$ cat config.mk
export PLATFORM = asap7
export DESIGN_NAME = spi_eeprom_sequencer
export DESIGN_NICKNAME = d
export VERILOG_FILES = /design/src/rtl/spi_eeprom_pkg.sv /design/src/rtl/spi_eeprom_sequencer.sv
export SDC_FILE = /design/constraint.sdc
export NUM_CORES = 1
export LEC_CHECK = 0
export BUFFER_PORTS_ARGS = -buffer_cell BUFx2_ASAP7_75t_R
export CORE_MARGIN = 1
export CORE_UTILIZATION = 57
export CORNER = WC
export DETAILED_ROUTE_END_ITERATION = 12
export MAX_ROUTING_LAYER = M5
export PLACE_DENSITY_LB_ADDON = 0.12
export SYNTH_ARGS = -nofsm -noshare
export SYNTH_HDL_FRONTEND = slang
export SYNTH_SLANG_ARGS = --single-unit
$ cat constraint.sdc
# times in ps, capacitances in fF
create_clock -name bus2ip_clk -period 660 [get_ports bus2ip_clk]
set_clock_uncertainty 5 [all_clocks]
set_input_delay 132 -clock bus2ip_clk [delete_from_list [all_inputs] [get_ports bus2ip_clk]]
set_output_delay 132 -clock bus2ip_clk [all_outputs]
set_load 1 [all_outputs]
$ cat src/rtl/spi_eeprom_pkg.sv
// Shared definitions for the SPI EEPROM command sequencer: opcodes, command encodings,
// FSM states and the byte-plan helpers that map a state to its (byte, hold) pair.
package spi_eeprom_pkg;

  localparam logic [7:0] OpcRead  = 8'h03;
  localparam logic [7:0] OpcWrite = 8'h02;
  localparam logic [7:0] OpcWrdi  = 8'h04;
  localparam logic [7:0] OpcWren  = 8'h06;
  localparam logic [7:0] OpcRdsr  = 8'h05;
  localparam logic [7:0] OpcWrsr  = 8'h01;
  localparam logic [7:0] Dummy    = 8'hFF;

  typedef enum logic [1:0] {
    CmdRead  = 2'b00,
    CmdWrite = 2'b01,
    CmdRdsr  = 2'b10,
    CmdWrsr  = 2'b11
  } cmd_op_e;

  typedef enum logic [3:0] {
    StIdle,
    StWren,
    StOpc,
    StAddrHi,
    StAddrLo,
    StData,
    StPollOpc,
    StPollRd,
    StResp
  } state_e;

  function automatic logic is_write_op(cmd_op_e op);
    return (op == CmdWrite) || (op == CmdWrsr);
  endfunction

  // Byte state that follows st; StPollRd loops back and the caller decides when to stop.
  function automatic state_e next_state(state_e st, cmd_op_e op);
    state_e nxt;
    nxt = StIdle;
    case (st)
      StIdle:    nxt = is_write_op(op) ? StWren : StOpc;
      StWren:    nxt = StOpc;
      StOpc:     nxt = ((op == CmdRead) || (op == CmdWrite)) ? StAddrHi : StData;
      StAddrHi:  nxt = StAddrLo;
      StAddrLo:  nxt = StData;
      StData:    nxt = is_write_op(op) ? StPollOpc : StResp;
      StPollOpc: nxt = StPollRd;
      StPollRd:  nxt = StPollOpc;
      default:   nxt = StIdle;
    endcase
    return nxt;
  endfunction

  // Returns {tx_byte, hold} for a byte state.
  function automatic logic [8:0] byte_of(state_e st, cmd_op_e op, logic [15:0] addr,
                                         logic [7:0] wdata);
    logic [8:0] b;
    b = 9'h000;
    case (st)
      StWren: b = {OpcWren, 1'b0};
      StOpc: begin
        case (op)
          CmdRead:  b = {OpcRead, 1'b1};
          CmdWrite: b = {OpcWrite, 1'b1};
          CmdRdsr:  b = {OpcRdsr, 1'b1};
          default:  b = {OpcWrsr, 1'b1};
        endcase
      end
      StAddrHi:  b = {addr[15:8], 1'b1};
      StAddrLo:  b = {addr[7:0], 1'b1};
      StData:    b = is_write_op(op) ? {wdata, 1'b0} : {Dummy, 1'b0};
      StPollOpc: b = {OpcRdsr, 1'b1};
      StPollRd:  b = {Dummy, 1'b0};
      default:   b = 9'h000;
    endcase
    return b;
  endfunction

endpackage

$ cat src/rtl/spi_eeprom_sequencer.sv
// Turns one EEPROM command into the SPI byte sequence, inserting WREN before writes and
// polling RDSR until WIP clears or POLL_MAX reads have been made.
module spi_eeprom_sequencer
  import spi_eeprom_pkg::*;
#(
  parameter int unsigned POLL_MAX = 1023
) (
  input  logic        bus2ip_clk,
  input  logic        rst,
  input  logic        cmd_valid,
  output logic        cmd_ready,
  input  logic [1:0]  cmd_op,
  input  logic [15:0] cmd_addr,
  input  logic [7:0]  cmd_wdata,
  output logic        rsp_valid,
  output logic [7:0]  rsp_rdata,
  output logic        rsp_err,
  output logic        busy,
  output logic        spi_start,
  output logic        spi_hold,
  output logic [7:0]  spi_tx,
  input  logic        spi_ready,
  input  logic        spi_rx_valid,
  input  logic [7:0]  spi_rx
);

  localparam logic [9:0] PollMax = POLL_MAX[9:0];

  state_e      state_q;
  logic        issue_q;
  cmd_op_e     op_q;
  logic [15:0] addr_q;
  logic [7:0]  wdata_q;
  logic [9:0]  poll_cnt_q;

  cmd_op_e     op_in;
  state_e      first_st;
  state_e      adv_st;
  logic [8:0]  first_byte;
  logic [8:0]  adv_byte;
  logic [9:0]  poll_cnt_inc;
  logic        poll_done;
  logic        finish;

  assign op_in     = cmd_op_e'(cmd_op);
  assign cmd_ready = (state_q == StIdle);
  assign busy      = ~cmd_ready;
  // issue_q only lasts until the engine is seen ready, so a start can never repeat.
  assign spi_start = issue_q & spi_ready;

  always_comb begin
    first_st     = next_state(StIdle, op_in);
    first_byte   = byte_of(first_st, op_in, cmd_addr, cmd_wdata);
    adv_st       = next_state(state_q, op_q);
    adv_byte     = byte_of(adv_st, op_q, addr_q, wdata_q);
    poll_cnt_inc = poll_cnt_q + 10'd1;
    poll_done    = ~spi_rx[0] || (poll_cnt_inc >= PollMax);
    finish       = (state_q == StPollRd) ? poll_done : (adv_st == StResp);
  end

  always_ff @(posedge bus2ip_clk) begin
    if (rst) begin
      state_q    <= StIdle;
      issue_q    <= 1'b0;
      op_q       <= CmdRead;
      addr_q     <= 16'h0000;
      wdata_q    <= 8'h00;
      poll_cnt_q <= 10'd0;
      rsp_valid  <= 1'b0;
      rsp_rdata  <= 8'h00;
      rsp_err    <= 1'b0;
      spi_hold   <= 1'b0;
      spi_tx     <= 8'h00;
    end else begin
      rsp_valid <= 1'b0;
      case (state_q)
        StIdle: begin
          if (cmd_valid) begin
            op_q                <= op_in;
            addr_q              <= cmd_addr;
            wdata_q             <= cmd_wdata;
            poll_cnt_q          <= 10'd0;
            state_q             <= first_st;
            issue_q             <= 1'b1;
            {spi_tx, spi_hold}  <= first_byte;
          end
        end
        StResp: state_q <= StIdle;
        default: begin
          if (issue_q) begin
            if (spi_ready) issue_q <= 1'b0;
          end else if (spi_rx_valid) begin
            if (state_q == StPollRd) poll_cnt_q <= poll_cnt_inc;
            if (finish) begin
              state_q   <= StResp;
              rsp_valid <= 1'b1;
              rsp_rdata <= spi_rx;
              // Only a poll that stops with WIP still set is a timeout.
              rsp_err   <= (state_q == StPollRd) & spi_rx[0];
            end else begin
              state_q            <= adv_st;
              issue_q            <= 1'b1;
              {spi_tx, spi_hold} <= adv_byte;
            end
          end
        end
      endcase
    end
  end

endmodule

$ cat asap7_excerpts/config.mk
# Some lines of asap7/config.mk
# A value set with ?= is a default, which the design's own settings replace.
export DONT_USE_CELLS          = *x1p*_ASAP7* *xp*_ASAP7*
export DONT_USE_CELLS          += SDF* ICG*
export PLACE_DENSITY ?= 0.60
export MIN_ROUTING_LAYER       ?= M2
export MIN_CLK_ROUTING_LAYER   ?= M4
export MAX_ROUTING_LAYER       ?= M7
$ cat asap7_excerpts/tech.lef
# Some lines of asap7/lef/asap7_tech_1x_201209.lef
LAYER M2
  TYPE ROUTING ;
  DIRECTION HORIZONTAL ;
  WIDTH 0.018 ;
  PITCH 0.045 0.036 ;
END M2
LAYER M3
  TYPE ROUTING ;
  DIRECTION VERTICAL ;
  PITCH 0.036 ;
  WIDTH 0.018 ;
END M3
LAYER M4
  TYPE ROUTING ;
  DIRECTION HORIZONTAL ;
  PITCH 0.048 ;
  WIDTH 0.024 ;
END M4
LAYER M5
  TYPE ROUTING ;
  DIRECTION VERTICAL ;
  PITCH 0.048 ;
  WIDTH 0.024 ;
END M5
LAYER M6
  TYPE ROUTING ;
  DIRECTION HORIZONTAL ;
  PITCH 0.064 ;
  WIDTH 0.032 ;
END M6
LAYER M7
  TYPE ROUTING ;
  DIRECTION VERTICAL ;
  PITCH 0.064 ;
  WIDTH 0.032 ;
  TYPE ROUTING ;
  DIRECTION VERTICAL ;
END M7
# Some lines of asap7/lef/asap7sc7p5t_28_R_1x_220121a.lef
SITE asap7sc7p5t
  CLASS CORE ;
  SIZE 0.054 BY 0.270 ;
END asap7sc7p5t
$ cat asap7_excerpts/setRC.tcl
# Some lines of asap7/setRC.tcl
# Resistance in kohm and capacitance in fF, per um of wire. Final timing uses extracted values instead.
set_layer_rc -layer M2 -resistance 4.62311E-02 -capacitance 1.84542E-01
set_layer_rc -layer M3 -resistance 3.63251E-02 -capacitance 1.53955E-01
set_layer_rc -layer M4 -resistance 2.03083E-02 -capacitance 1.89434E-01
set_layer_rc -layer M5 -resistance 1.93005E-02 -capacitance 1.71593E-01
set_layer_rc -layer M6 -resistance 1.18619E-02 -capacitance 1.76146E-01
set_layer_rc -layer M7 -resistance 1.25311E-02 -capacitance 1.47030E-01
set_wire_rc -signal -resistance 3.23151E-02 -capacitance 1.73323E-01
set_wire_rc -clock -resistance 5.13971E-02 -capacitance 1.44549E-01
$ cat asap7_excerpts/cells.lib
/* Parts of the Liberty data used for synthesis and timing (excerpt, values as in the source). It
   holds, for a selection of cell families, the type with the most total area after synthesis of the
   first run. It also covers part of the worst setup path after layout of the first run. Some of
   that path's arcs have their delay table, with only the index points near the path's slews and
   loads. Further tables are examples, with their first few index points only. Units and nominal
   conditions, the same in each file, are given once. Everything else is left out. */
/* asap7/lib/NLDM/asap7sc7p5t_AO_RVT_SS_nldm_211120.lib.gz */
library (asap7sc7p5t_AO_RVT_SS_nldm_211120) {
  delay_model : table_lookup;
  capacitive_load_unit (1,ff);
  leakage_power_unit : "1pW";
  time_unit : "1ps";
  voltage_unit : "1V";
  input_threshold_pct_fall : 50;
  input_threshold_pct_rise : 50;
  nom_temperature : 100;
  nom_voltage : 0.63;
  output_threshold_pct_fall : 50;
  output_threshold_pct_rise : 50;
  slew_lower_threshold_pct_fall : 10;
  slew_lower_threshold_pct_rise : 10;
  slew_upper_threshold_pct_fall : 90;
  slew_upper_threshold_pct_rise : 90;
  operating_conditions (PVT_0P63V_100C) {
    process : 1;
    temperature : 100;
    voltage : 0.63;
  }
  cell (AO21x1_ASAP7_75t_R) {
    area : 0.08748;
    leakage_power () {
      value : 1595.57;
    }
    pin (Y) {
      direction : output;
      function : "(A1 * A2) + (B)";
    }
    pin (A1) {
      direction : input;
      capacitance : 0.514506;
    }
    pin (A2) {
      direction : input;
      capacitance : 0.528252;
    }
    pin (B) {
      direction : input;
      capacitance : 0.529141;
    }
  }
}
/* asap7/lib/NLDM/asap7sc7p5t_INVBUF_RVT_SS_nldm_220122.lib.gz */
library (asap7sc7p5t_INVBUF_RVT_SS_nldm_211120) {
  lu_table_template (delay_template_7x7_x1) {
    variable_1 : input_net_transition;
    variable_2 : total_output_net_capacitance;
  }
  cell (BUFx2_ASAP7_75t_R) {
    area : 0.0729;
    leakage_power () {
      value : 1885.9;
    }
    pin (Y) {
      direction : output;
      function : "A";
      timing () {
        related_pin : "A";
        timing_sense : positive_unate;
        timing_type : combinational;
        cell_rise (delay_template_7x7_x1) {
          index_1 ("20, 40, 80, 160");
          index_2 ("1.44, 2.88");
          values ( \
            "29.897, 35.1704", \
            "36.702, 41.9959", \
            "46.8935, 52.3365", \
            "60.9308, 66.7068" \
          );
        }
      }
    }
    pin (A) {
      direction : input;
      capacitance : 0.5065;
    }
  }
  cell (INVx1_ASAP7_75t_R) {
    area : 0.04374;
    pin (Y) {
      direction : output;
      function : "!A";
      timing () {
        related_pin : "A";
        timing_sense : negative_unate;
        timing_type : combinational;
        cell_rise (delay_template_7x7_x1) {
          index_1 ("20, 40, 80");
          index_2 ("0.72, 1.44, 2.88");
          values ( \
            "15.21, 20.0288, 29.3156", \
            "20.1677, 26.8262, 36.9058", \
            "26.7299, 36.0015, 49.924" \
          );
        }
      }
    }
    pin (A) {
      direction : input;
      capacitance : 0.578766;
    }
  }
}
/* asap7/lib/NLDM/asap7sc7p5t_OA_RVT_SS_nldm_211120.lib.gz */
library (asap7sc7p5t_OA_RVT_SS_nldm_211120) {
  power_lut_template (power_template_7x7_x1) {
    variable_1 : input_transition_time;
    variable_2 : total_output_net_capacitance;
  }
  cell (OA211x2_ASAP7_75t_R) {
    area : 0.11664;
    leakage_power () {
      value : 2244.72;
    }
    pin (Y) {
      direction : output;
      function : "(A1 * B * C) + (A2 * B * C)";
      internal_power () {
        related_pin : "C";
        when : "(!A1 * A2 * B)";
        rise_power (power_template_7x7_x1) {
          index_1 ("5, 10, 20");
          index_2 ("1.44, 2.88");
          values ( \
            "0.144204, 0.147983", \
            "0.143526, 0.147316", \
            "0.142332, 0.146423" \
          );
        }
      }
    }
    pin (A1) {
      direction : input;
      capacitance : 0.452518;
    }
    pin (A2) {
      direction : input;
      capacitance : 0.481403;
    }
    pin (B) {
      direction : input;
      capacitance : 0.364942;
    }
    pin (C) {
      direction : input;
      capacitance : 0.375156;
    }
  }
}
/* asap7/lib/NLDM/asap7sc7p5t_SEQ_RVT_SS_nldm_220123.lib */
library (asap7sc7p5t_SEQ_RVT_SS_nldm_220123) {
  lu_table_template (delay_template_7x7) {
    variable_1 : input_net_transition;
    variable_2 : total_output_net_capacitance;
  }
  power_lut_template (passive_power_template_7x1) {
    variable_1 : input_transition_time;
  }
  cell (DFFHQNx1_ASAP7_75t_R) {
    area : 0.2916;
    leakage_power () {
      value : 3148.24;
    }
    pin (QN) {
      direction : output;
      function : "IQN";
      timing () {
        related_pin : "CLK";
        timing_sense : non_unate;
        timing_type : rising_edge;
        cell_fall (delay_template_7x7) {
          index_1 ("40, 80");
          index_2 ("5.76, 11.52");
          values ( \
            "121.647, 152.842", \
            "132.27, 163.476" \
          );
        }
      }
    }
    pin (CLK) {
      direction : input;
      capacitance : 0.446638;
      internal_power () {
        when : "(!D * !QN)";
        fall_power (passive_power_template_7x1) {
          index_1 ("5, 10, 20");
          values ( \
            "0.451302, 0.449199, 0.445102" \
          );
        }
      }
    }
    pin (D) {
      direction : input;
      capacitance : 0.524726;
    }
    ff (IQN,IQNN) {
      clocked_on : "CLK";
      next_state : "!D";
    }
  }
}
/* asap7/lib/NLDM/asap7sc7p5t_SIMPLE_RVT_SS_nldm_211120.lib.gz */
library (asap7sc7p5t_SIMPLE_RVT_SS_nldm_211120) {
  lu_table_template (delay_template_7x7_x1) {
    variable_1 : input_net_transition;
    variable_2 : total_output_net_capacitance;
  }
  cell (NAND2x1_ASAP7_75t_R) {
    area : 0.08748;
    leakage_power () {
      value : 1019.9;
    }
    pin (Y) {
      direction : output;
      function : "(!A) + (!B)";
    }
    pin (A) {
      direction : input;
      capacitance : 0.924899;
    }
    pin (B) {
      direction : input;
      capacitance : 0.924444;
    }
  }
  cell (NOR2x1_ASAP7_75t_R) {
    area : 0.08748;
    pin (Y) {
      direction : output;
      function : "(!A * !B)";
      timing () {
        related_pin : "A";
        timing_sense : negative_unate;
        timing_type : combinational;
        cell_fall (delay_template_7x7_x1) {
          index_1 ("40, 80, 160");
          index_2 ("2.88, 5.76");
          values ( \
            "35.9602, 49.8647", \
            "49.1963, 65.5221", \
            "68.5181, 90.6727" \
          );
        }
      }
    }
    pin (A) {
      direction : input;
      capacitance : 0.940205;
    }
    pin (B) {
      direction : input;
      capacitance : 0.955654;
    }
  }
}
After elaboration in Yosys (flattened, before gate mapping) --
Cells that the tools add are included.
Word-level totals: word-level logic and storage cells 111, input bits 39, output and inout bits 22, flip-flop bits (word level) 60
Cells by class: bitwise operators 8, magnitude comparators 1, mux-type cells 39, eq/ne operators 33, $add $sub $neg 1, reductions and logical operators 18
Operator list (number):
- case mux 9 bit (7 select lines) | 2
- 2-to-1 mux 10 bit | 4
- == test 4 x 3 -> 1 bit (second input constant) | 8
- 2-to-1 mux 8 bit | 4
- case mux 4 bit (8 select lines) | 1
- case mux 4 bit (3 select lines) | 2
- 2-to-1 mux 4 bit | 5
- case mux 10 bit (2 select lines) | 1
- 2-to-1 mux 9 bit | 2
- == test 4 x 2 -> 1 bit (second input constant) | 4
- case mux 8 bit (2 select lines) | 1
- == test 2 bit (second input constant) | 6
- == test 2 x 3 -> 1 bit (second input constant) | 4
- 2-to-1 mux 1 bit | 11
- adder 10 x 1 -> 10 bit (second input constant) | 1
- >= comparator 10 bit (second input constant) | 1
- AND reduction 5 bit | 2
- == test 4 x 1 -> 1 bit (second input constant) | 2
- == test 4 bit (second input constant) | 2
- case mux 4 bit (2 select lines) | 1
- == test 2 x 1 -> 1 bit (second input constant) | 3
- inequality test 2 bit (second input constant) | 3
- inverter 1 bit | 6
- OR reduction 5 bit | 1
- other kinds (14) | 23

Longest topological paths before layout --
Gate-level depths: netlist of the first run.
word-level depth 10, depth in mapped cells 10, mapped depth without buffers 6

Worst setup path before layout of the first run --
Ideal clock, no wire load.
path type register to register, start point register poll_cnt_q[4], end point register spi_hold, arrival time 466.5 ps, stages on the path, launching flop included 8, period minus slack after synthesis 498.3 ps, path slack 161.7 ps, setup time 26.9 ps, buffers on the path 2, required time 628.1 ps, cells stage by stage DFFHQNx1 -> BUFx6f -> OR4x1 -> OR5x1 -> OR5x2 -> NAND2x2 -> OA211x2 -> BUFx6f
On the way: word-level cells in the longest chain between the ends 6
Ends and longest elaborated chain:
- start, declared | RTL line spi_eeprom_sequencer.sv:34 | logic [9:0] poll_cnt_q;
- start signal, assigned | RTL line spi_eeprom_sequencer.sv:93 | if (state_q == StPollRd) poll_cnt_q <= poll_cnt_inc;
- adder 10 x 1 -> 10 bit | RTL line spi_eeprom_sequencer.sv:56 | poll_cnt_inc = poll_cnt_q + 10'd1;
- >= comparator 10 bit | RTL line spi_eeprom_sequencer.sv:57 | poll_done = ~spi_rx[0] || (poll_cnt_inc >= PollMax);
- logical OR 1 bit | RTL line spi_eeprom_sequencer.sv:57
- 2-to-1 mux 1 bit | RTL line spi_eeprom_sequencer.sv:58 | finish = (state_q == StPollRd) ? poll_done : (adv_st == StResp);
- inequality test 2 bit (no line)
- AND reduction 5 bit (no line)
- end signal, assigned | RTL line spi_eeprom_sequencer.sv:85 | {spi_tx, spi_hold} <= first_byte;
- end signal, assigned | RTL line spi_eeprom_sequencer.sv:103 | {spi_tx, spi_hold} <= adv_byte;
- end, declared | RTL line spi_eeprom_sequencer.sv:20 | output logic spi_hold,
No other way between the ends. A chain may end at the register's enable or synchronous reset.

Final worst setup path of the first run --
start point register state_q[2], end point output busy
On the way: word-level cells in the longest chain between the ends 2
Ends and longest elaborated chain:
- start, declared | RTL line spi_eeprom_sequencer.sv:29 | state_e state_q;
- start signal, assigned | RTL line spi_eeprom_sequencer.sv:63 | state_q <= StIdle;
- start signal, assigned | RTL line spi_eeprom_sequencer.sv:83 | state_q <= first_st;
- start signal, assigned | RTL line spi_eeprom_sequencer.sv:88 | StResp: state_q <= StIdle;
- logical NOT 4 bit
- inverter 1 bit | RTL line spi_eeprom_sequencer.sv:47 | assign busy = ~cmd_ready;
- end, declared | RTL line spi_eeprom_sequencer.sv:18 | output logic busy,
No other way between the ends.

Use of the excerpt's cells after synthesis of the first run --
Cells by type:
- DFFHQNx1 | number 60, area 17.496 um^2
- OA211x2 | number 44, area 5.132 um^2
- NAND2x1 | number 48, area 4.199 um^2
- BUFx2 | number 44, area 3.208 um^2
- AO21x1 | number 29, area 2.537 um^2
- INVx1 | number 34, area 1.487 um^2
- NOR2x1 | number 6, area 0.525 um^2
- types not in the excerpt (31) | number 118, area 13.705 um^2
- total | number 383, area 48.289 um^2

Slew, load and delay along the final worst setup path of the first run --
With extracted wires. A load is pins plus wire; the timer also models wire resistance, so a delay can differ from the table's value at that load.
Start of the path: path type register to output, clock arrival at the launching flip-flop 92.4 ps
Arc by arc:
- DFFHQNx1 | arc CLK -> QN, edges rise -> fall, input wire delay 0.0 ps, input slew 48.6 ps, load capacitance 11.41 fF, cell delay 153.5 ps, arrival at the output 245.8 ps
- NAND2x1 | arc B -> Y, edges fall -> rise, input wire delay 2.1 ps, input slew 140.5 ps, load capacitance 3.46 fF, cell delay 72.0 ps, arrival at the output 319.9 ps
- NOR2x1 | arc A -> Y, edges rise -> fall, input wire delay 0.3 ps, input slew 86.5 ps, load capacitance 3.30 fF, cell delay 53.1 ps, arrival at the output 373.3 ps
- INVx1 | arc A -> Y, edges fall -> rise, input wire delay 0.3 ps, input slew 56.2 ps, load capacitance 2.43 fF, cell delay 38.5 ps, arrival at the output 412.0 ps
- BUFx2 | arc A -> Y, edges rise -> rise, input wire delay 0.2 ps, input slew 48.8 ps, load capacitance 1.13 fF, cell delay 37.8 ps, arrival at the output 450.0 ps
At the end point: arrival time 450.1 ps, required time 523.0 ps, path slack 72.9 ps

==> impl_results.md, run 1 <==
* Post-Syn Nets at 422
* Min Tclk post-route at 587.1 ps
* Largest delay share family, worst path: flip-flops
* Pwr Density at 7176 nW/um^2
* Setup CP Type: reg -> out
* Commonest cells post-synth: DFFHQNx1, NAND2x1, BUFx2, OA211x2, INVx1
* GR Overflow Total at 0
* Combinational Power Share at 41.7%
* Net Switching at 0.0001252 W
* Top_reg_cell synth: DFFHQNx1
* Cell area after synthesis at 48.29 sq um
* Vias after detailed routing at 3254
* Pint at 0.0002463 W
* Final setup TNS at 0 ps
* First-pass DRT Iterations at 2
* Post-Route WL at 867 um
* FP Rows at 33
* M4 Resource Use GR at 2.597%
* Die X at 11.20 um
* Largest net degree at the start of global routing at 29
* Crit. End Element: primary output
* Fin cells at 470
* Worst-skew pair later-pin latency at 93 ps
* DIE AREA at 125.5 sq um
* Max Clk Rate at 1703 MHz
* Endpoints failing hold at 0
* Via count of the first global-routing pass at 3165
* CTS Root Cell: BUFx2
* Leakage at 621.6 nW
* Antenna cells at 0
* Fraction of registers with async set/reset at 0%
* Max incr delay on CP at 153 ps
* Ratio of cells with drive above 1 in the final layout at 41.58%
* Final HPWL DP at 632.1 um
* Register area share after synthesis at 36.23%
* Post-synth top area share at 36.23%
* Final period util at 88.96%
* Setup violators final at 0
* GP Congestion at 0.5791
* Worst Hold Class: in -> reg
* Yosys warning count at 1
* CTS sink cnt at 60
* Post-CTS Hold Buffers at 0
* # DRC at 0
* Synth area leader: DFFHQNx1
* Gate Count Post-Synth at 383
* Global-route wire length before repair at 1.450 mm
* CP Buf/Inv Count at 2
* Unrepaired setup endpoints after global routing: false
* Sw Share at 33.64%
* # resized after CTS at 0
* CTS tree: done
* Sequential Power Share at 37.3%
* Clock buffer depth at 2
* CTS H-Tree Depth at 3
* Worst vdd ir at 2433 uV
* Num CTS Buffers at 9
* Slowest cell on crit path: DFFHQNx1
* Initial Utilization at 59.39%
* Grt M2 use at 20.07%
* FILL cells at 470
* Nets@finish at 438
* Yosys reg bits at 60
* Clk slew on worst S/H paths at 49 ps
* M3 usage at 17.23%
* Worst EP arrival at 450 ps
* Most common cell in the netlist: DFFHQNx1
* Worst Path Required at 523 ps
* Postcts setup bufs at 0
* CP Max Fanout at 13
* Critical path launch point type: register
* I/O Buffers at 60
* Global route hottest layer: M2
* Dpl cells at 454
* Die height at 11.20 um
* CP Cell Sequence: NAND2x1 -> NOR2x1 -> INVx1 -> BUFx2
* Slew Viols, Final at 0
* Top area cells in the synthesized netlist: DFFHQNx1, OA211x2, NAND2x1
* Max_slew headroom at 39.09%
* Final ANT Viol Nets at 0
* Initial DRC count at 78
* Syn avg cell area at 0.1261 sq um
* I/O pin cnt at 61
* Area Growth Syn to Fin at 7.397%
* Clock share of power at 20.9%
* Vias/cell at 6.923
* Outcome: finished, final reports clean
* Max Cap Violations at 0
* GRT Total Usage at 11.55%
* Least-Margin Pin Slew at 194.9 ps
* Core Box Area at 81.31 sq um
* Library cells used by synthesis at 38
* Routed length per instance at 1.845 um
-- metrics by stage --
stage          setup slack (ps)  power (W)  utilization (%)  hold WS (ps)  area, sq um
2_1_floorplan             161.7  0.0002871                -         77.76        48.29
3_3_place_gp              127.1  0.0002973            61.13         83.68        49.70
3_5_place_dp              130.7  0.0002972            61.13         80.23        49.70
4_1_cts                   73.46  0.0003732            63.78         70.70        51.86
5_1_grt                   55.42  0.0003857            63.78         65.95        51.86
6_report                  72.89  0.0003721            63.78         71.55        51.86
-- power by group through the flow --
| stage | clock network, W | logic, W | registers [W] |
|---|---|---|---|
| floorplan | 0 | 0.000152 | 0.000136 |
| detailed placement | 0 | 0.000154 | 0.000143 |
| global placement | 0 | 0.000154 | 0.000143 |
| finish | 0.0000779 | 0.000155 | 0.000139 |
| CTS | 0.0000783 | 0.000156 | 0.000139 |
| global route | 0.0000811 | 0.000164 | 0.000140 |
-- placed cells by master, fill, tap and decap left out, types with 9 or more instances in the layout --
cell and n:
NAND2x1 48, AOI21x1 9, INVx1 34, BUFx2 73, OR2x2 11, AND2x2 9, OA211x2 44, OR3x1 15
DFFHQNx1 60, AO21x1 29
-- final timing paths --
path	slack [ps]	depth (start not counted)	endpoint	startpoint
setup / recovery	73	4	busy	state_q[2]
hold / removal	72	3	issue_q	spi_ready
setup reg to reg	103	6	addr_q[14]	state_q[2]
hold reg to reg	80	1	spi_tx[5]	spi_tx[5]
-- cell type report --
cell class,count,area [sq um],area share (%)
Multi-Input combinational cell,229,23.97,46.22
Sequential cell,60,17.50,33.74
Timing Repair Buffer,65,4.826,9.306
Clock buffer,16,2.158,4.161
Tap cell,66,1.925,3.711
Inverter,34,1.487,2.868
-- worst min-delay path: stages --
cell	delay, ps
BUFx2	22
AO21x1	29
AOI21x1	13
-- logic make-up (layout without fill, tap and decap cells) --
logic type / after synthesis / count (layout) / synth area share (%)
xor gates and xnor gates: 1 / 1 / 0.3321
buffers and inverters: 94 / 115 / 14.13
and+or+nand+nor: 118 / 118 / 23.10
AOI/OAI and AO/OA: 110 / 110 / 26.21
DFF: 60 / 60 / 36.23
-- metal layers --
metal  vias to the layer above  share of wire (%)  routed length [um]
M7                           -                  0                   0
M4                          38                7.3                  63
M5                           0                3.9                  34
M2                        1721                 40                 348
M6                           0                  0                   0
M3                         165                 48                 419
M1                        1330                  -                   -
-- sequential cells by signal, indices dropped and copies added (netlist names) --
signal / flops
addr_q: 16
spi_hold: 1
rsp_valid: 1
wdata_q: 8
spi_tx: 8
op_q: 2
rsp_rdata: 8
poll_cnt_q: 10
issue_q: 1
rsp_err: 1
state_q: 4
Power figures use the tool's default switching activity.
==> run 2, diff against run 1 <==
--- a/config.mk
+++ b/config.mk
@@ -7,7 +7,7 @@
 export LEC_CHECK = 0
 export BUFFER_PORTS_ARGS = -buffer_cell BUFx2_ASAP7_75t_R
 export CORE_MARGIN = 1
-export CORE_UTILIZATION = 57
+export CORE_UTILIZATION = 45
 export CORNER = WC
 export DETAILED_ROUTE_END_ITERATION = 12
 export MAX_ROUTING_LAYER = M5
==> run 2 against run 1 <==
Effect of this change:
- worst hold slack got worse by 2.0 ps
- combinational power about the same
- die area rose by 22%
- cell count increased by 2.1%
- clock power is 2% lower
- design area grew 0.45%
- global-route usage shrank 1.5 points
- wire length rose by 8.2%
- critical path depth did not move
- power hardly changed
- sequential power is essentially flat
- largest power group unchanged
==> impl_results.md, run 2 (synthesized netlist as in run 1, its figures left out) <==
* Outcome: finished, final reports clean
* Worst EP arrival at 461 ps (+11 ps)
* Most common cell after layout, fill and taps aside: BUFx2
* Num CTS Buffers at 9 (unchanged)
* CP Cell Sequence: NAND2x1 -> NOR2x1 -> INVx1 -> BUFx2
* Max incr delay on CP at 155 ps (+2 ps)
* Largest regs: addr_q: 16 flops, poll_cnt_q: 10 flops
* Least-Margin Pin Slew at 195.5 ps (+0.6017 ps)
* Ratio of cells with drive above 1 in the final layout at 41.83% (+0.25 points)
* CTS tree: done
* Final ANT Viol Nets at 0 (unchanged)
* Crit. End Element: primary output
* Critical path launch point type: register
* First-pass DRT Iterations at 4 (+2)
* Min Tclk post-route at 598.5 ps (+11.37 ps)
* GRT Total Usage at 10.08% (-1.5 points)
* Vias after detailed routing at 3276 (+0.68%)
* Slew Viols, Final at 0 (unchanged)
* Area Growth Syn to Fin at 7.880%
* Worst slack at placement at 129.1 ps (-1.580 ps)
* Nets@finish at 438 (unchanged)
* Routed length per instance at 1.954 um (+5.9%)
* Global-route wire length before repair at 1.512 mm (+4.3%)
* Post-CTS Hold Buffers at 0 (unchanged)
* Max_slew headroom at 38.90% (-0.19 points)
* CP Buf/Inv Count at 2 (unchanged)
* Setup violators final at 0 (unchanged)
* Setup CP Type: reg -> out
* Antenna cells at 0 (unchanged)
* Vias/cell at 6.825 (-1.4%)
* # resized after CTS at 0 (unchanged)
* CTS sink cnt at 60 (unchanged)
* # DRC at 0 (unchanged)
* CTS Root Cell: BUFx2
* Via count of the first global-routing pass at 3107 (-1.8%)
* Largest delay share family, worst path: flip-flops
* Worst Path Required at 523 ps (about the same)
* Leakage at 621.2 nW (about the same)
* Post-Route WL at 938 um (+8.2%)
* Clock buffer depth at 2 (unchanged)
* Die height at 12.36 um (+10%)
* Pwr Density at 7138 nW/um^2 (-0.52%)
* Fin cells at 480 (+2.1%)
* Postcts setup bufs at 0 (unchanged)
* Worst Hold Class: in -> reg
* Worst-skew pair later-pin latency at 95 ps (about the same)
* GR Overflow Total at 0 (unchanged)
* Slowest cell on crit path: DFFHQNx1
* Initial DRC count at 141 (+81%)
* Core Box Area at 105.8 sq um (+30%)
* I/O Buffers at 60 (unchanged)
* Final setup TNS at 0 ps (unchanged)
* Clk slew on worst S/H paths at 50 ps (about the same)
* Final period util at 90.68% (+1.7 points)
* CP Max Fanout at 13 (unchanged)
* CTS H-Tree Depth at 3 (unchanged)
* Largest net degree at the start of global routing at 45 (+55%)
* FP Rows at 38 (+15%)
* Unrepaired setup endpoints after global routing: false
* Max Cap Violations at 0 (unchanged)
* I/O pin cnt at 61 (unchanged)
* Most frequent cells in the layout: BUFx2, DFFHQNx1, NAND2x1
* Min setup slack post-route at 61.52 ps (-11.37 ps)
* Max Clk Rate at 1671 MHz (-1.9%)
* DIE AREA at 152.7 sq um (+22%)
* Dpl cells at 464 (+2.2%)
* Die X at 12.36 um (+10%)
* Max FFs per register at 16 (unchanged)
* Worst vdd ir at 2381 uV (-2.1%)
* Endpoints failing hold at 0 (unchanged)
* Final HPWL DP at 672.7 um (+6.4%)
* Most flops, register: addr_q
* GP Congestion at 0.6202 (+7.1%)
* Initial Utilization at 45.63% (-14 points)
run 2: where the power goes:
| part | total (W) | switching (W) | internal [W] |
|---|---|---|---|
| sequential | 0.000137 | 0.0000170 | 0.000120 |
| combinational | 0.000158 | 0.0000789 | 0.0000788 |
| clock | 0.0000764 | 0.0000308 | 0.0000456 |
run 2: per-stage QoR:
step	utilization (%)	area [sq um]	hold WS [ps]	total power, W
floorplan	-	48.29	77.76	0.0002871
global placement	47.24	49.99	82.74	0.0003001
global route	49.23	52.09	61.35	0.0003862
finish	49.23	52.09	69.60	0.0003719
CTS	49.23	52.09	67.44	0.0003734
detailed placement	47.24	49.99	82.91	0.0002991
run 2: worst paths after layout:
check | cells after the start | slack, ps | end | startpoint
max | 4 | 62 | busy | state_q[2]
max reg2reg | 6 | 116 | spi_tx[0] | state_q[2]
min | 3 | 70 | issue_q | spi_ready
min reg2reg | 1 | 82 | spi_tx[6] | spi_tx[6]
run 2: worst min-delay path, delay by kind of cell:
kind	cells	cell delay, ps
buf+inv	1	21
compound gates	2	44
run 2: routing by layer:
metal	global-route usage [%]	vias up	wire, um
M2	19.15	1724	418
M3	13.34	182	407
M1	-	1330	-
M6	-	0	0
M4	2.698	40	76
M7	-	-	0
M5	3.038	0	35
run 2: cell type report:
| type | instances | area (sq um) |
|---|---|---|
| multi-input cells | 229 | 23.97 |
| fillers | 544 | 53.73 |
| repair buffers | 65 | 4.811 |
| clock buffers | 16 | 2.100 |
| inverters | 34 | 1.502 |
| flip-flops and latches | 60 | 17.50 |
| well taps | 76 | 2.216 |
==> run 3, diff against run 2 <==
--- a/config.mk
+++ b/config.mk
@@ -5,6 +5,7 @@
 export SDC_FILE = /design/constraint.sdc
 export NUM_CORES = 1
 export LEC_CHECK = 0
+export ABC_AREA = 1
 export BUFFER_PORTS_ARGS = -buffer_cell BUFx2_ASAP7_75t_R
 export CORE_MARGIN = 1
 export CORE_UTILIZATION = 45
==> constraint.sdc (replaced) <==
# times in ps, capacitances in fF
create_clock -name bus2ip_clk -period 560 [get_ports bus2ip_clk]
set_clock_uncertainty 5 [all_clocks]
set_input_delay 112 -clock bus2ip_clk [delete_from_list [all_inputs] [get_ports bus2ip_clk]]
set_output_delay 112 -clock bus2ip_clk [all_outputs]
set_load 1 [all_outputs]
==> run 3 against run 2 <==
Effect of this change:
- sequential power is 19% higher
- combinational power is 61% higher
- first-iteration DRC count is 74% lower
- die area is 3.2% higher
- critical path type is now reg -> reg
- largest cell class unchanged
==> impl_results.md, run 3 <==
* Outcome: finished, final reports clean
* Post-synth top area share at 34.91% (-1.3 points)
* I/O pin cnt at 61 (unchanged)
* Postcts setup bufs at 0 (unchanged)
* Most flops, register: addr_q
* Worst-skew pair later-pin latency at 97 ps (+2 ps)
* Most common cell in the netlist: DFFHQNx1
* Nets@finish at 491 (+12%)
* Yosys warning count at 1 (unchanged)
* Pint at 0.0003037 W (+24%)
* I/O Buffers at 60 (unchanged)
* Crit. End Element: register
* Least-Margin Pin Slew at 142.3 ps (-53.26 ps)
* Combinational Power Share at 51.3% (+8.8 points)
* Cell area after synthesis at 50.11 sq um (+3.8%)
* Min setup slack post-route at 40.89 ps (-20.62 ps)
* Vias after detailed routing at 3346 (+2.1%)
* Commonest cells post-synth: DFFHQNx1, INVx1, NAND2x1, OA21x2, AND2x2
* Num CTS Buffers at 9 (unchanged)
* Endpoints failing hold at 0 (unchanged)
* Final ANT Viol Nets at 0 (unchanged)
* Die height at 12.55 um (+1.6%)
* Clock share of power at 15.9% (-4.6 points)
* Synth area leader: DFFHQNx1
* First-pass DRT Iterations at 3 (-1)
* DIE AREA at 157.6 sq um (+3.2%)
* DP Area at 54.82 sq um (+9.7%)
* # DRC at 0 (unchanged)
* Register area share after synthesis at 34.91% (-1.3 points)
* Dpl cells at 517 (+11%)
* # resized after CTS at 0 (unchanged)
* CP Max Fanout at 8 (-5)
* Largest delay share family, worst path: simple AND/OR/NAND/NOR gates
* Top_reg_cell synth: DFFHQNx1
* Core Box Area at 107.5 sq um (+1.6%)
* Sw Share at 38.81% (+4.7 points)
* Pwr Density at 8786 nW/um^2 (+23%)
* GP Congestion at 0.6257 (+0.89%)
* Most common cell after layout, fill and taps aside: BUFx2
* Ratio of cells with drive above 1 in the final layout at 44.64% (+2.8 points)
* Slowest cell on crit path: DFFHQNx1
* Critical path launch point type: register
* Setup violators final at 0 (unchanged)
* Max Cap Violations at 0 (unchanged)
* Clk slew on worst S/H paths at 55 ps (+5 ps)
* R2R Path Start: state_q[0]
* Fraction of registers with async set/reset at 0% (unchanged)
* CTS H-Tree Depth at 3 (unchanged)
* Min Tclk post-route at 519.1 ps
* Worst Hold Launch: rst
* Worst vdd ir at 3385 uV (+42%)
* Max Clk Rate at 1926 MHz
* Clock buffer depth at 2 (unchanged)
* CTS Root Cell: BUFx2
* Worst EP arrival at 605 ps (+144 ps)
* Post-Route WL at 877 um (-6.5%)
* Largest net degree at the start of global routing at 42 (-6.7%)
* Syn avg cell area at 0.1234 sq um (-2.1%)
* Post-Syn Nets at 445 (+5.5%)
* Final setup TNS at 0 ps (unchanged)
* Gate Count Post-Synth at 406 (+6.0%)
* Final HPWL DP at 674.9 um (+0.33%)
* Top area cells in the synthesized netlist: DFFHQNx1, OA21x2, NAND2x1
* Post-CTS Hold Buffers at 0 (unchanged)
* Setup CP Type: reg -> reg
* Reg-to-Reg End: spi_tx[4]
* Fin util at 52.69% (+3.5 points)
* Max incr delay on CP at 123 ps (-32 ps)
* CTS sink cnt at 60 (unchanged)
* Reg2Reg Depth at 10 (+4)
* GRT Total Usage at 9.303% (-0.78 points)
* Library cells used by synthesis at 38 (unchanged)
* Initial DRC count at 37 (-74%)
* Yosys reg bits at 60 (unchanged)
* Most frequent cells in the layout: BUFx2, DFFHQNx1, INVx1
* CP Cell Sequence: INVx2 -> NOR2x1 -> AND3x2 -> INVx2 -> NAND2x2 -> NOR2x1 -> NAND2x1 -> OA21x2 -> AND2x2 -> NOR2x2
* Reg-to-reg slack, setup at 41 ps (-75 ps)
* Die X at 12.55 um (+1.6%)
* Area Growth Syn to Fin at 13.01%
* Initial Utilization at 46.62% (+0.99 points)
* Vias/cell at 6.278 (-8.0%)
* Design area at 56.63 sq um (+8.7%)
* Hold path cells at 2 (-1)
* Max_slew headroom at 55.54% (+17 points)
* Worst Path Required at 646 ps (+123 ps)
* Leakage at 687.4 nW (+11%)
* Net Switching at 0.0001931 W (+52%)
* Worst slack at placement at 55.41 ps (-73.71 ps)
* Largest regs: addr_q: 16 flops, poll_cnt_q: 10 flops
* Via count of the first global-routing pass at 3228 (+3.9%)
* GR Overflow Total at 0 (unchanged)
* CP Buf/Inv Count at 2 (unchanged)
* Antenna cells at 0 (unchanged)
* CTS tree: done
* Max FFs per register at 16 (unchanged)
* Routed length per instance at 1.645 um (-16%)
* Final period util at 92.70%
* Hold Path End: rsp_valid
* FP Rows at 38 (unchanged)
* Global-route wire length before repair at 1.498 mm (-0.93%)
* Unrepaired setup endpoints after global routing: false
* Fin cells at 533 (+11%)
* Sequential Power Share at 32.8% (-4.1 points)
* Slew Viols, Final at 0 (unchanged)
* Worst Hold Class: in -> reg
run 3: layout make-up:
class	instances	area, sq um
Inverter	55	2.610
Clock inverter	3	0.2770
Sequential cell	60	17.50
Timing Repair Buffer	66	4.943
Multi-Input combinational cell	260	27.56
Tap cell	76	2.216
Clock buffer	13	1.531
Fill cell	585	50.86
run 3: worst max path at each step:
stage,start,endpoint,slack (ps),depth (start not counted)
2_1_floorplan,poll_cnt_q[0],spi_tx[2],75,9
3_3_place_gp,state_q[0],spi_tx[5],57,10
3_5_place_dp,state_q[0],spi_tx[4],55,10
4_1_cts,state_q[0],spi_tx[4],45,10
5_1_grt,state_q[0],spi_tx[5],23,10
6_report,state_q[0],spi_tx[4],41,10
run 3: layer usage:
layer	GRT usage [%]	part of all wire (%)	routed length (um)
M7	-	0	0
M6	-	0	0
M5	2.519	3.4	30
M4	2.441	7.4	65
M3	12.39	42	371
M2	17.93	47	409
run 3: logic make-up after synthesis:
family,share of synthesized area [%]
flip-flops,34.91
buffers and inverters,10.10
AO/OA/AOI/OAI,24.03
XOR/XNOR,0.6401
AND/OR/NAND/NOR,30.32
run 3: per-stage QoR:
stage               power [W]  hold WS, ps
floorplan           0.0003983        93.55
global placement    0.0004237        95.46
detailed placement  0.0004248        95.55
CTS                 0.0005011        30.45
global route        0.0005190        23.86
finish              0.0004975        32.74
run 3: power by group through the flow:
stage	logic [W]	registers (W)	clock network (W)
CTS	0.000257	0.000164	0.0000805
finish	0.000255	0.000163	0.0000791
global placement	0.000255	0.000168	0
detailed placement	0.000257	0.000168	0
floorplan	0.000234	0.000165	0
global route	0.000270	0.000165	0.0000836
